File: config.mk
export PLATFORM = asap7
export DESIGN_NAME = sonic_tx_ready_ctl
export DESIGN_NICKNAME = d
export VERILOG_FILES = /design/src/rtl/sonic_tx_ready_ctl.sv
export SDC_FILE = /design/constraint.sdc
export NUM_CORES = 1
export LEC_CHECK = 0
export BUFFER_PORTS_ARGS = -buffer_cell BUFx2_ASAP7_75t_R
export CAP_MARGIN = 20
export CORE_ASPECT_RATIO = 1.2
export CORE_MARGIN = 1
export CORE_UTILIZATION = 57
export CORNER = BC
export CTS_CLUSTER_SIZE = 10
export DETAILED_ROUTE_END_ITERATION = 16
export HOLD_SLACK_MARGIN = 5.0
export PLACE_DENSITY = 0.87
export SLEW_MARGIN = 40
export SYNTH_ARGS = -nofsm -noshare
export SYNTH_HDL_FRONTEND = slang
export SYNTH_SLANG_ARGS = --single-unit
export TNS_END_PERCENT = 50
File: constraint.sdc
# times in ps, capacitances in fF
create_clock -name clock -period 562 [get_ports clock]
set_input_delay 28.1 -clock clock [delete_from_list [all_inputs] [get_ports clock]]
set_output_delay 28.1 -clock clock [all_outputs]
set_load 0.5 [all_outputs]
File: src/rtl/sonic_tx_ready_ctl.sv
// Per-channel TX readiness controller: start/stop hysteresis on the completed-qword count plus a fill timeout.
// Define SONIC_TX_UNDERRUN_CNT_EN to build the 16-bit saturating underrun counters.
module sonic_tx_ready_lane #(
  parameter int                WIDTH        = 14,
  parameter logic [WIDTH-1:0]  START_THRESH = 'h200,
  parameter logic [WIDTH-1:0]  STOP_THRESH  = '0,
  parameter int                FILL_TIMEOUT = 1024,
  parameter int                TMR_WIDTH    = 11
) (
  input  logic             clock,
  input  logic             reset,
  input  logic             cpl_valid,
  input  logic [WIDTH-1:0] cpl_qwords,
  input  logic             rdreq,
  input  logic             rdena,
  input  logic             fifo_empty,
  output logic             ready,
  output logic             cbuf_rdreq,
  output logic             cbuf_rdena,
  output logic [WIDTH-1:0] cpld_count,
  output logic             underrun,
  output logic [15:0]      underrun_count
);
  typedef enum logic [1:0] {IDLE, FILL, RUN} state_t;

  localparam logic [TMR_WIDTH-1:0] TMO_LAST = TMR_WIDTH'(FILL_TIMEOUT - 1);

  state_t               state;
  logic [TMR_WIDTH-1:0] timer;
  logic                 grant, tmo_hit;

  assign grant      = rdreq & ready & ~fifo_empty;
  assign cbuf_rdreq = grant;
  assign cbuf_rdena = rdena & ready;
  assign tmo_hit    = (FILL_TIMEOUT != 0) && (timer == TMO_LAST);

  // A fresh snapshot already accounts for everything read before it, so only
  // the grant of the same cycle is taken off it.
  always_ff @(posedge clock) begin
    if (reset)
      cpld_count <= '0;
    else if (cpl_valid)
      cpld_count <= (cpl_qwords == '0) ? '0 : cpl_qwords - WIDTH'(grant);
    else if (grant)
      cpld_count <= (cpld_count == '0) ? '0 : cpld_count - WIDTH'(1);
  end

  always_ff @(posedge clock) begin
    if (reset) begin
      state <= IDLE;
      ready <= 1'b0;
      timer <= '0;
    end else begin
      timer <= '0;
      case (state)
        IDLE: if (cpld_count != '0) state <= FILL;
        FILL: begin
          if (cpld_count == '0) begin
            state <= IDLE;
          end else if (cpld_count >= START_THRESH || tmo_hit) begin
            state <= RUN;
            ready <= 1'b1;
          end else begin
            timer <= (timer == '1) ? timer : timer + TMR_WIDTH'(1);
          end
        end
        RUN: begin
          if (cpld_count <= STOP_THRESH) begin
            state <= IDLE;
            ready <= 1'b0;
          end
        end
        default: begin
          state <= IDLE;
          ready <= 1'b0;
        end
      endcase
    end
  end

  always_ff @(posedge clock) begin
    if (reset) underrun <= 1'b0;
    else       underrun <= rdreq & ready & fifo_empty;
  end

`ifdef SONIC_TX_UNDERRUN_CNT_EN
  always_ff @(posedge clock) begin
    if (reset)
      underrun_count <= '0;
    else if (underrun && underrun_count != 16'hFFFF)
      underrun_count <= underrun_count + 16'd1;
  end
`else
  assign underrun_count = '0;
`endif
endmodule

module sonic_tx_ready_ctl #(
  parameter int                NCHAN        = 2,
  parameter int                WIDTH        = 14,
  parameter logic [WIDTH-1:0]  START_THRESH = 14'h200,
  parameter logic [WIDTH-1:0]  STOP_THRESH  = '0,
  parameter int                FILL_TIMEOUT = 1024,
  parameter int                TMR_WIDTH    = 11
) (
  input  logic                   clock,
  input  logic                   reset,
  input  logic [NCHAN-1:0]       cpl_valid,
  input  logic [NCHAN*WIDTH-1:0] cpl_qwords,
  input  logic [NCHAN-1:0]       rdreq,
  input  logic [NCHAN-1:0]       rdena,
  input  logic [NCHAN-1:0]       fifo_empty,
  output logic [NCHAN-1:0]       ready,
  output logic [NCHAN-1:0]       cbuf_rdreq,
  output logic [NCHAN-1:0]       cbuf_rdena,
  output logic [NCHAN*WIDTH-1:0] cpld_count,
  output logic [NCHAN-1:0]       underrun,
  output logic [NCHAN*16-1:0]    underrun_count
);
  if (START_THRESH <= STOP_THRESH) begin : g_bad_cfg
    $error("sonic_tx_ready_ctl: START_THRESH must exceed STOP_THRESH");
  end

  for (genvar i = 0; i < NCHAN; i++) begin : g_lane
    sonic_tx_ready_lane #(
      .WIDTH(WIDTH), .START_THRESH(START_THRESH), .STOP_THRESH(STOP_THRESH),
      .FILL_TIMEOUT(FILL_TIMEOUT), .TMR_WIDTH(TMR_WIDTH)
    ) u_lane (
      .clock          (clock),
      .reset          (reset),
      .cpl_valid      (cpl_valid[i]),
      .cpl_qwords     (cpl_qwords[i*WIDTH +: WIDTH]),
      .rdreq          (rdreq[i]),
      .rdena          (rdena[i]),
      .fifo_empty     (fifo_empty[i]),
      .ready          (ready[i]),
      .cbuf_rdreq     (cbuf_rdreq[i]),
      .cbuf_rdena     (cbuf_rdena[i]),
      .cpld_count     (cpld_count[i*WIDTH +: WIDTH]),
      .underrun       (underrun[i]),
      .underrun_count (underrun_count[i*16 +: 16])
    );
  end
endmodule

==> out/metrics.cfg, run 1 <==
[critical_path]
ff2ff_path_depth=5
path_class=flip-flop to flip-flop
crit_fanout=11
crit_required_ps=607
endpoint_kind=flip-flop
r2r_setup_slack_ps=318
reg2reg_to=g_lane[0].u_lane.cpld_count[10]
r2r_start=g_lane[0].u_lane.cpld_count[1]
arrival_ps=289
worst_setup_path_start_kind=flip-flop

[final_layout]
fin_cells=649
area_growth_pct=10.4
nets=600
nFillCells=568
drive_gt1_frac=0.363
seqCellArea_um2=16.9
n_antenna_cell=0
multiInputGateArea_um2=36.9

[synthesis]
ys_warn_count=1
synth-main-ff-cell=DFFHQNx1
ys_ff_latch=58
synth_area_leader_cell=DFFHQNx1
synth_area_um2=61.3
syn_avg_cell_area_um2=0.121
yosysSeqAreaShare=0.276
ys_top_cells_by_area=DFFHQNx1, BUFx2, XNOR2x2
synth.top_cell.area_share=0.276
synthCells=508
postSynth.asyncResetShare=0
synth_cell_types=39

[sta]
finalSetupViolCount=0
final.setup.tns_ps=0
min_period_ps=244
fin_skew_ps=3.25
rsz0062_at_grt=no
tightest_slew_ps=145
fin_crit_sh=0.435
max_freq_mhz=4090
slew_viol_final=0
hold_viol=0
slew_headroom=0.547

[route]
drt_first_iter_violations=105
wirelength_mm=1.26
vias=4791
vias_per_cell=7.38
routedWlPerCell_um=1.94
firstDrtPassIters=3
ant_nets=0
drc=0

[min_path]
whs_endpoint=g_lane[0].u_lane.cpld_count[13]
min-delay-start=reset
hold_depth=2
hp-class=primary input to flip-flop

[place]
gp_congestion=0.528
hpwlAfterDp_um=955
numPortBuffers=73
placedCellCount=629

[global_routing]
grt_overflow_total=0
grt_max_degree=31
grt_pass1_wl_mm=2.02
grtUsageTotal=0.0992
grt_pass1_vias=4608

[cts]
cts_tree=done
cts_root_buf=BUFx4
cts_made_buffers=9
clockBufferDepth=2
insertion_delay_ps=46
htreeDepth=3
cts_resized=0
clk_pin_slew_ps=17
cts_sinks=58

[floorplan]
io_pins=106
die_w_um=11.5
fp.coreArea_um2=104
die_y_um=13.4
fp.dieArea_um2=153
rows=41
initial_core_util=0.589

[status]
status=completed

[run]
drv_cap=0

[pwr]
power.leakage_nw=39.1
power.density_nw_per_um2=7230
total_power_uw=489
peakVddDrop_v=0.00274

layer usage:
metal  share of wire  wire, um  vias up  track usage
M2              0.33       422     2510        0.201
M6                 0         0        0            0
M4             0.094       119       82       0.0264
M1                 -         -     1872            -
M3              0.51       643      327        0.210
M7                 0         0        -            0
M5             0.061        77        0       0.0466
what timing repair did:
action                     4_1_cts  5_1_grt
hold buffers                     4        0
hold endpoints to repair         2        0
setup endpoints to repair        0        0
setup buffers                    0        0
power by group:
part	internal (mW)	total (mW)	switching (mW)	leakage, nW
clock network	0.0826	0.148	0.0659	1.72
registers	0.175	0.197	0.0221	9.44
logic	0.0735	0.143	0.0696	27.9
total	0.331	0.489	0.158	39.1
metrics by stage:
stage / utilization / area [um2] / setup WS (ps) / hold slack, ps
final: 0.650 / 67.7 / 318 / 8.03
after global routing: 0.650 / 67.7 / 314 / 6.47
after CTS: 0.650 / 67.7 / 322 / 6.67
after detailed placement: 0.628 / 65.3 / 319 / 40.7
after global placement: 0.628 / 65.3 / 325 / 40.3
after floorplan: - / 62.7 / 349 / 28.2
registers in the layout, summed over array words and instances, names as in the netlist:
signal,flops
g_lane.u_lane.ready,2
g_lane.u_lane.timer,22
g_lane.u_lane.underrun,2
g_lane.u_lane.state,4
g_lane.u_lane.cpld_count,28
cell families (layout without fill, tap and decap cells):
group / count (synthesis) / count (layout) / synth area share
AO/OA/AOI/OAI: 132 / 132 / 0.265
XOR/XNOR: 25 / 25 / 0.0654
buffers and inverters: 120 / 148 / 0.122
flip-flops: 58 / 58 / 0.276
other: 1 / 32 / 0.000714
AND/OR/NAND/NOR: 172 / 172 / 0.270
cells in the mapped netlist, drive strengths merged, types with 2 or more instances:
| library cell | instances |
|---|---|
| AND2 | 21 |
| AND3 | 29 |
| AND4 | 19 |
| AND5 | 5 |
| AO21 | 15 |
| AO22 | 5 |
| AO221 | 6 |
| AO31 | 3 |
| AO32 | 11 |
| AOI21 | 16 |
| AOI211 | 2 |
| AOI221 | 2 |
| BUF | 65 |
| DFFHQN | 58 |
| INV | 55 |
| NAND2 | 13 |
| NOR2 | 14 |
| NOR3 | 3 |
| OA21 | 23 |
| OA211 | 16 |
| OA31 | 6 |
| OAI21 | 22 |
| OAI22 | 4 |
| OR2 | 13 |
| OR3 | 26 |
| OR4 | 15 |
| OR5 | 14 |
| XNOR2 | 18 |
| XOR2 | 7 |
worst max path at each step:
stage                                              start                               to  slack (ps)  cells past startpoint
after floorplan           g_lane[1].u_lane.cpld_count[0]        g_lane[1].u_lane.timer[1]         349                      7
after global placement    g_lane[1].u_lane.cpld_count[0]   g_lane[1].u_lane.cpld_count[3]         325                      5
after detailed placement  g_lane[1].u_lane.cpld_count[0]   g_lane[1].u_lane.cpld_count[3]         319                      5
after CTS                 g_lane[0].u_lane.cpld_count[1]  g_lane[0].u_lane.cpld_count[10]         322                      5
after global routing      g_lane[0].u_lane.cpld_count[1]  g_lane[0].u_lane.cpld_count[10]         314                      5
final                     g_lane[0].u_lane.cpld_count[1]  g_lane[0].u_lane.cpld_count[10]         318                      5
final cells by class:
cell class	count	area share
inverters	55	0.0358
multi-input cells	329	0.545
tie cells	32	0.0207
clock buffers	12	0.0252
well taps	82	0.0353
repair buffers	77	0.0830
flip-flops and latches	58	0.250
clock inverters	4	0.00517
cell usage in the layout (no fill, tap or decap), types with 3 or more instances in the layout:
cell	Yosys	final
BUFx2	57	77
DFFHQNx1	58	58
INVx1	54	54
TIELOx1	1	32
AND3x1	29	29
OR3x1	25	25
OA21x2	23	23
OAI21x1	22	22
AND2x2	21	21
AND4x1	18	18
XNOR2x2	18	18
OA211x2	16	16
AOI21x1	16	16
AO21x1	15	15
OR4x1	15	15
OR5x1	14	14
NOR2x1	13	13
NAND2x1	13	13
OR2x2	13	13
AO32x1	11	11
BUFx4	0	9
XOR2x2	7	7
OA31x2	6	6
AO221x1	6	6
AO22x1	5	5
AND5x1	4	4
OAI22x1	4	4
NOR3x1	3	3
AO31x2	3	3
critical path, stage by stage (launching register included):
cell and delay (ps):
DFFHQNx1 59, AND5x2 42, AND4x1 49, NOR2x2 29
OA211x2 37, OR3x2 23
(Power assumes the default switching activity.)
==> run 2, diff against run 1 <==
Settings changed: CORE_UTILIZATION 57 to 56, PLACE_DENSITY 0.87 to 0.86.
Clock period 562 ps to 230 ps, I/O delays scaled along.
==> run 2 against run 1 <==
Against the previous run: non-clock buffer count is 43 higher; count of clock-buffer cells in the layout rose by 2; global-route usage about the same; total power grew to 2.5 times the previous value; clock power grew 150%; utilization increased by 0.94 points; first-iteration DRC count grew 25%; sequential power increased by 140%.
==> out/metrics.cfg, run 2 (synthesis gave the netlist of run 1 again) <==
[final_layout]
largest_register_ffs=28
nets=643
nFillCells=537
reg_top3=g_lane.u_lane.cpld_count: 28 flops, g_lane.u_lane.timer: 22 flops, g_lane.u_lane.state: 4 flops
final_cell_mix=BUFx2, DFFHQNx1, INVx1
top_register=g_lane.u_lane.cpld_count
fin_util=0.660
seqCellArea_um2=16.9
drive_gt1_frac=0.406
multiInputGateArea_um2=36.9
final_common_cell=BUFx2
area_growth_pct=16.0
fin_cells=692
n_antenna_cell=0

[cts]
cts_sinks=58
clk_pin_slew_ps=15
cts_root_buf=BUFx4
htreeDepth=3
cts_made_buffers=9
insertion_delay_ps=45
clockBufferDepth=2
cts_setup_buffers=0
cts_tree=done

[pwr]
peakVddDrop_v=0.00670
power.density_nw_per_um2=17200
power.leakage_nw=42.2

[global_routing]
grt_max_degree=20
grt_pass1_vias=4678
grtUsageTotal=0.0987
grt_pass1_wl_mm=2.03
grt_overflow_total=0

[min_path]
hp-class=primary input to flip-flop
hold_depth=4

[run]
drv_cap=0

[place]
numPortBuffers=73
hpwlAfterDp_um=953
dp_worst_setup_slack_ps=18.8
placedCellCount=652
gp_congestion=0.533

[sta]
final.setup.tns_ps=0
slew_viol_final=0
finalSetupViolCount=0
hold_viol=0
worst_slack_ps=16.4
fin_crit_sh=0.929
max_freq_mhz=4680
rsz0062_at_grt=no
slew_headroom=0.790
min_period_ps=214
tightest_slew_ps=67.3
fin_skew_ps=2.62

[critical_path]
crit_fanout=8
crit_required_ps=272
path_class=flip-flop to flip-flop
worst_setup_path_start_kind=flip-flop
arrival_ps=256
endpoint_kind=flip-flop
ff2ff_path_depth=7

[route]
wirelength_mm=1.27
ant_nets=0
drt_first_iter_violations=131
routedWlPerCell_um=1.83
drc=0
vias=4916
firstDrtPassIters=4
vias_per_cell=7.10

[status]
status=completed

[floorplan]
fp.dieArea_um2=155
die_y_um=13.5
fp.coreArea_um2=108
initial_core_util=0.569
rows=42
io_pins=106
die_w_um=11.6

run 2: changes by cell type in the layout (fill, tap and decap cells not counted), sizes merged:
cell	change
INV	-4
BUF	+45
run 2: path summary, 6_finish.rpt:
check | slack (ps) | to | startpoint
setup reg to reg | 16 | g_lane[1].u_lane.cpld_count[9] | g_lane[1].u_lane.cpld_count[2]
hold / removal | 8 | g_lane[0].u_lane.underrun | fifo_empty[0]
setup / recovery | 16 | g_lane[1].u_lane.cpld_count[9] | g_lane[1].u_lane.cpld_count[2]
hold reg to reg | 42 | g_lane[1].u_lane.state[1] | g_lane[1].u_lane.state[1]
run 2: layout make-up:
type	instances	area share
clock buffer	14	0.0283
timing repair buffer	120	0.127
tap	84	0.0344
tie	32	0.0197
multi-input combinational	329	0.518
sequential	58	0.238
inverter	55	0.0340
run 2: metrics by stage:
stage               instance area [um2]  total power [mW]  hold WS [ps]
floorplan                          62.7             0.794          11.6
global placement                   67.2             0.855          30.2
detailed placement                 67.2             0.860          30.6
CTS                                71.0              1.22          5.05
global route                       71.1              1.26          6.39
finish                             71.1              1.23          7.81
run 2: per-layer routing:
layer	up-vias	share of wire	wire, um	GRT usage
M3	319	0.51	641	0.207
M7	-	0	0	0
M2	2563	0.33	413	0.201
M6	0	0	0	0
M4	78	0.10	131	0.0259
M1	1956	-	-	-
M5	0	0.062	79	0.0471
run 2: report_power, final:
| group | switching (mW) | internal [mW] |
|---|---|---|
| Clock | 0.138 | 0.225 |
| Combinational | 0.193 | 0.202 |
| Sequential | 0.0379 | 0.429 |
run 2: worst max-delay path: stages (launching register included):
cell,delay (ps)
DFFHQNx1,45
AND5x1,44
AND4x1,31
BUFx3,22
OR3x1,22
OA22x2,21
OAI22x1,8
BUFx2,16
run 2: repair_timing:
item,CTS,global route
hold buffers,25,1
endpoints found under the hold margin,11,1
gates resized for setup,0,0
==> run 3, diff against run 2 <==
Settings changed: PLACE_DENSITY 0.86 to 0.83.
==> run 3 against run 2 <==
Against the previous run: via count up 1.5%; combinational power about the same; non-clock buffer count up 1; largest power group unchanged.
==> out/metrics.cfg, run 3 (synthesis gave the netlist of run 1 again) <==
[status]
status=completed

[place]
placedCellCount=652
hpwlAfterDp_um=974
gp_congestion=0.525
place_area_um2=67.2
numPortBuffers=73

[final_layout]
largest_register_ffs=28
final_cell_mix=BUFx2, DFFHQNx1, INVx1
fin_cells=693
area_growth_pct=15.2
final_common_cell=BUFx2
drive_gt1_frac=0.407
n_antenna_cell=0
nets=644
final_area_um2=70.6
reg_top3=g_lane.u_lane.cpld_count: 28 flops, g_lane.u_lane.timer: 22 flops, g_lane.u_lane.state: 4 flops
top_register=g_lane.u_lane.cpld_count

[sta]
min_period_ps=208
final.setup.tns_ps=0
tightest_slew_ps=66.6
finalSetupViolCount=0
max_freq_mhz=4800
slew_headroom=0.792
fin_crit_sh=0.906
hold_viol=0
slew_viol_final=0
fin_skew_ps=2.67
rsz0062_at_grt=no

[critical_path]
arrival_ps=251
crit_slowest_cell=DFFHQNx1
worst_setup_path_start_kind=flip-flop
path_class=flip-flop to flip-flop
crit_required_ps=272
r2r_start=g_lane[0].u_lane.ready
ff2ff_path_depth=7
worstPathCellList=INVx2 > AND3x1 > NOR2x1 > BUFx3 > AOI21x1 > AOI221x1 > BUFx2
critPathTopFamily=buffers and inverters
endpoint_kind=flip-flop
path_depth=7
slowest_delay_ps=57
critPathBufInv=3
reg2reg_to=g_lane[0].u_lane.cpld_count[7]
r2r_setup_slack_ps=22
critPathLaunch=g_lane[0].u_lane.ready
crit_fanout=8

[cts]
clk_pin_slew_ps=15
cts_made_buffers=9
clockBufferDepth=2
insertion_delay_ps=46
cts_resized=0
cts_sinks=58
htreeDepth=3
hold_buffers=26
cts_tree=done
cts_setup_buffers=0
cts_root_buf=BUFx4

[global_routing]
grtUsageTotal=0.0993
grt_pass1_wl_mm=2.05
grt_overflow_total=0
grt_pass1_vias=4815
grt_max_degree=20

[route]
vias_per_cell=7.20
drt_first_iter_violations=119
vias=4990
wirelength_mm=1.28
ant_nets=0
routedWlPerCell_um=1.84
drc=0
firstDrtPassIters=4

[min_path]
whs_endpoint=g_lane[0].u_lane.underrun
min-delay-start=fifo_empty[0]
hold_depth=4
hp-class=primary input to flip-flop

[pwr]
power.density_nw_per_um2=16000
power_switching_uw=371
comb_power_share=0.350
power.leakage_nw=41.5
p_seq_frac=0.412
peakVddDrop_v=0.00568
swShare=0.327
p_clk_frac=0.238
internal-power_uw=762

[floorplan]
fp.coreArea_um2=108
initial_core_util=0.569
io_pins=106
die_y_um=13.5
rows=42
die_w_um=11.6
fp.dieArea_um2=155

[run]
drv_cap=0

==> run 3: changes by cell type in the layout (fill, tap and decap cells not counted) <==
| cell | change |
|---|---|
| BUFx4f | +2 |
| INVx3 | +2 |
| BUFx12 | -2 |
| BUFx24 | -1 |
==> run 3: worst max path at each step <==
stage | endpoint | slack [ps]
floorplan | g_lane[1].u_lane.timer[1] | 17
global placement | g_lane[1].u_lane.timer[1] | 25
detailed placement | g_lane[1].u_lane.timer[5] | 21
CTS | g_lane[0].u_lane.cpld_count[10] | 24
global route | g_lane[0].u_lane.cpld_count[7] | 14
finish | g_lane[0].u_lane.cpld_count[7] | 22
==> run 3: power by group through the flow <==
stage | sequential (mW) | combinational [mW] | clock, mW
floorplan | 0.473 | 0.321 | 0
global placement | 0.479 | 0.378 | 0
detailed placement | 0.479 | 0.382 | 0
CTS | 0.467 | 0.395 | 0.270
global route | 0.469 | 0.413 | 0.281
finish | 0.467 | 0.397 | 0.269
==> run 3: worst reg2reg max path: cells and delay by family, from the launching register on <==
kind | cells | stage delay, ps
simple gates | 2 | 58
buf+inv | 3 | 62
flops | 1 | 57
compound gates | 2 | 27
==> run 3: metal layers <==
| layer | share of wire | global-route usage | wire [um] |
|---|---|---|---|
| M2 | 0.31 | 0.186 | 399 |
| M3 | 0.52 | 0.215 | 661 |
| M4 | 0.10 | 0.0353 | 132 |
| M5 | 0.064 | 0.0464 | 82 |
| M6 | 0 | 0 | 0 |
| M7 | 0 | 0 | 0 |
==> run 3: final cells by class <==
cell class / instances / area [um2]
Tap cell: 84 / 2.45
Inverter: 55 / 2.42
Tie cell: 32 / 1.40
Clock inverter: 2 / 0.146
Clock buffer: 12 / 1.27
Multi-Input combinational cell: 329 / 36.9
Fill cell: 585 / 37.2
Timing Repair Buffer: 121 / 9.13
Sequential cell: 58 / 16.9
==> run 3: through the flow <==
stage	worst slack (ps)	hold slack (ps)	power, mW	util
floorplan	17.3	11.6	0.794	-
global placement	24.9	29.8	0.857	0.624
detailed placement	20.9	30.2	0.862	0.624
CTS	24.4	5.32	1.13	0.654
global route	13.9	6.52	1.16	0.655
finish	21.7	6.54	1.13	0.655
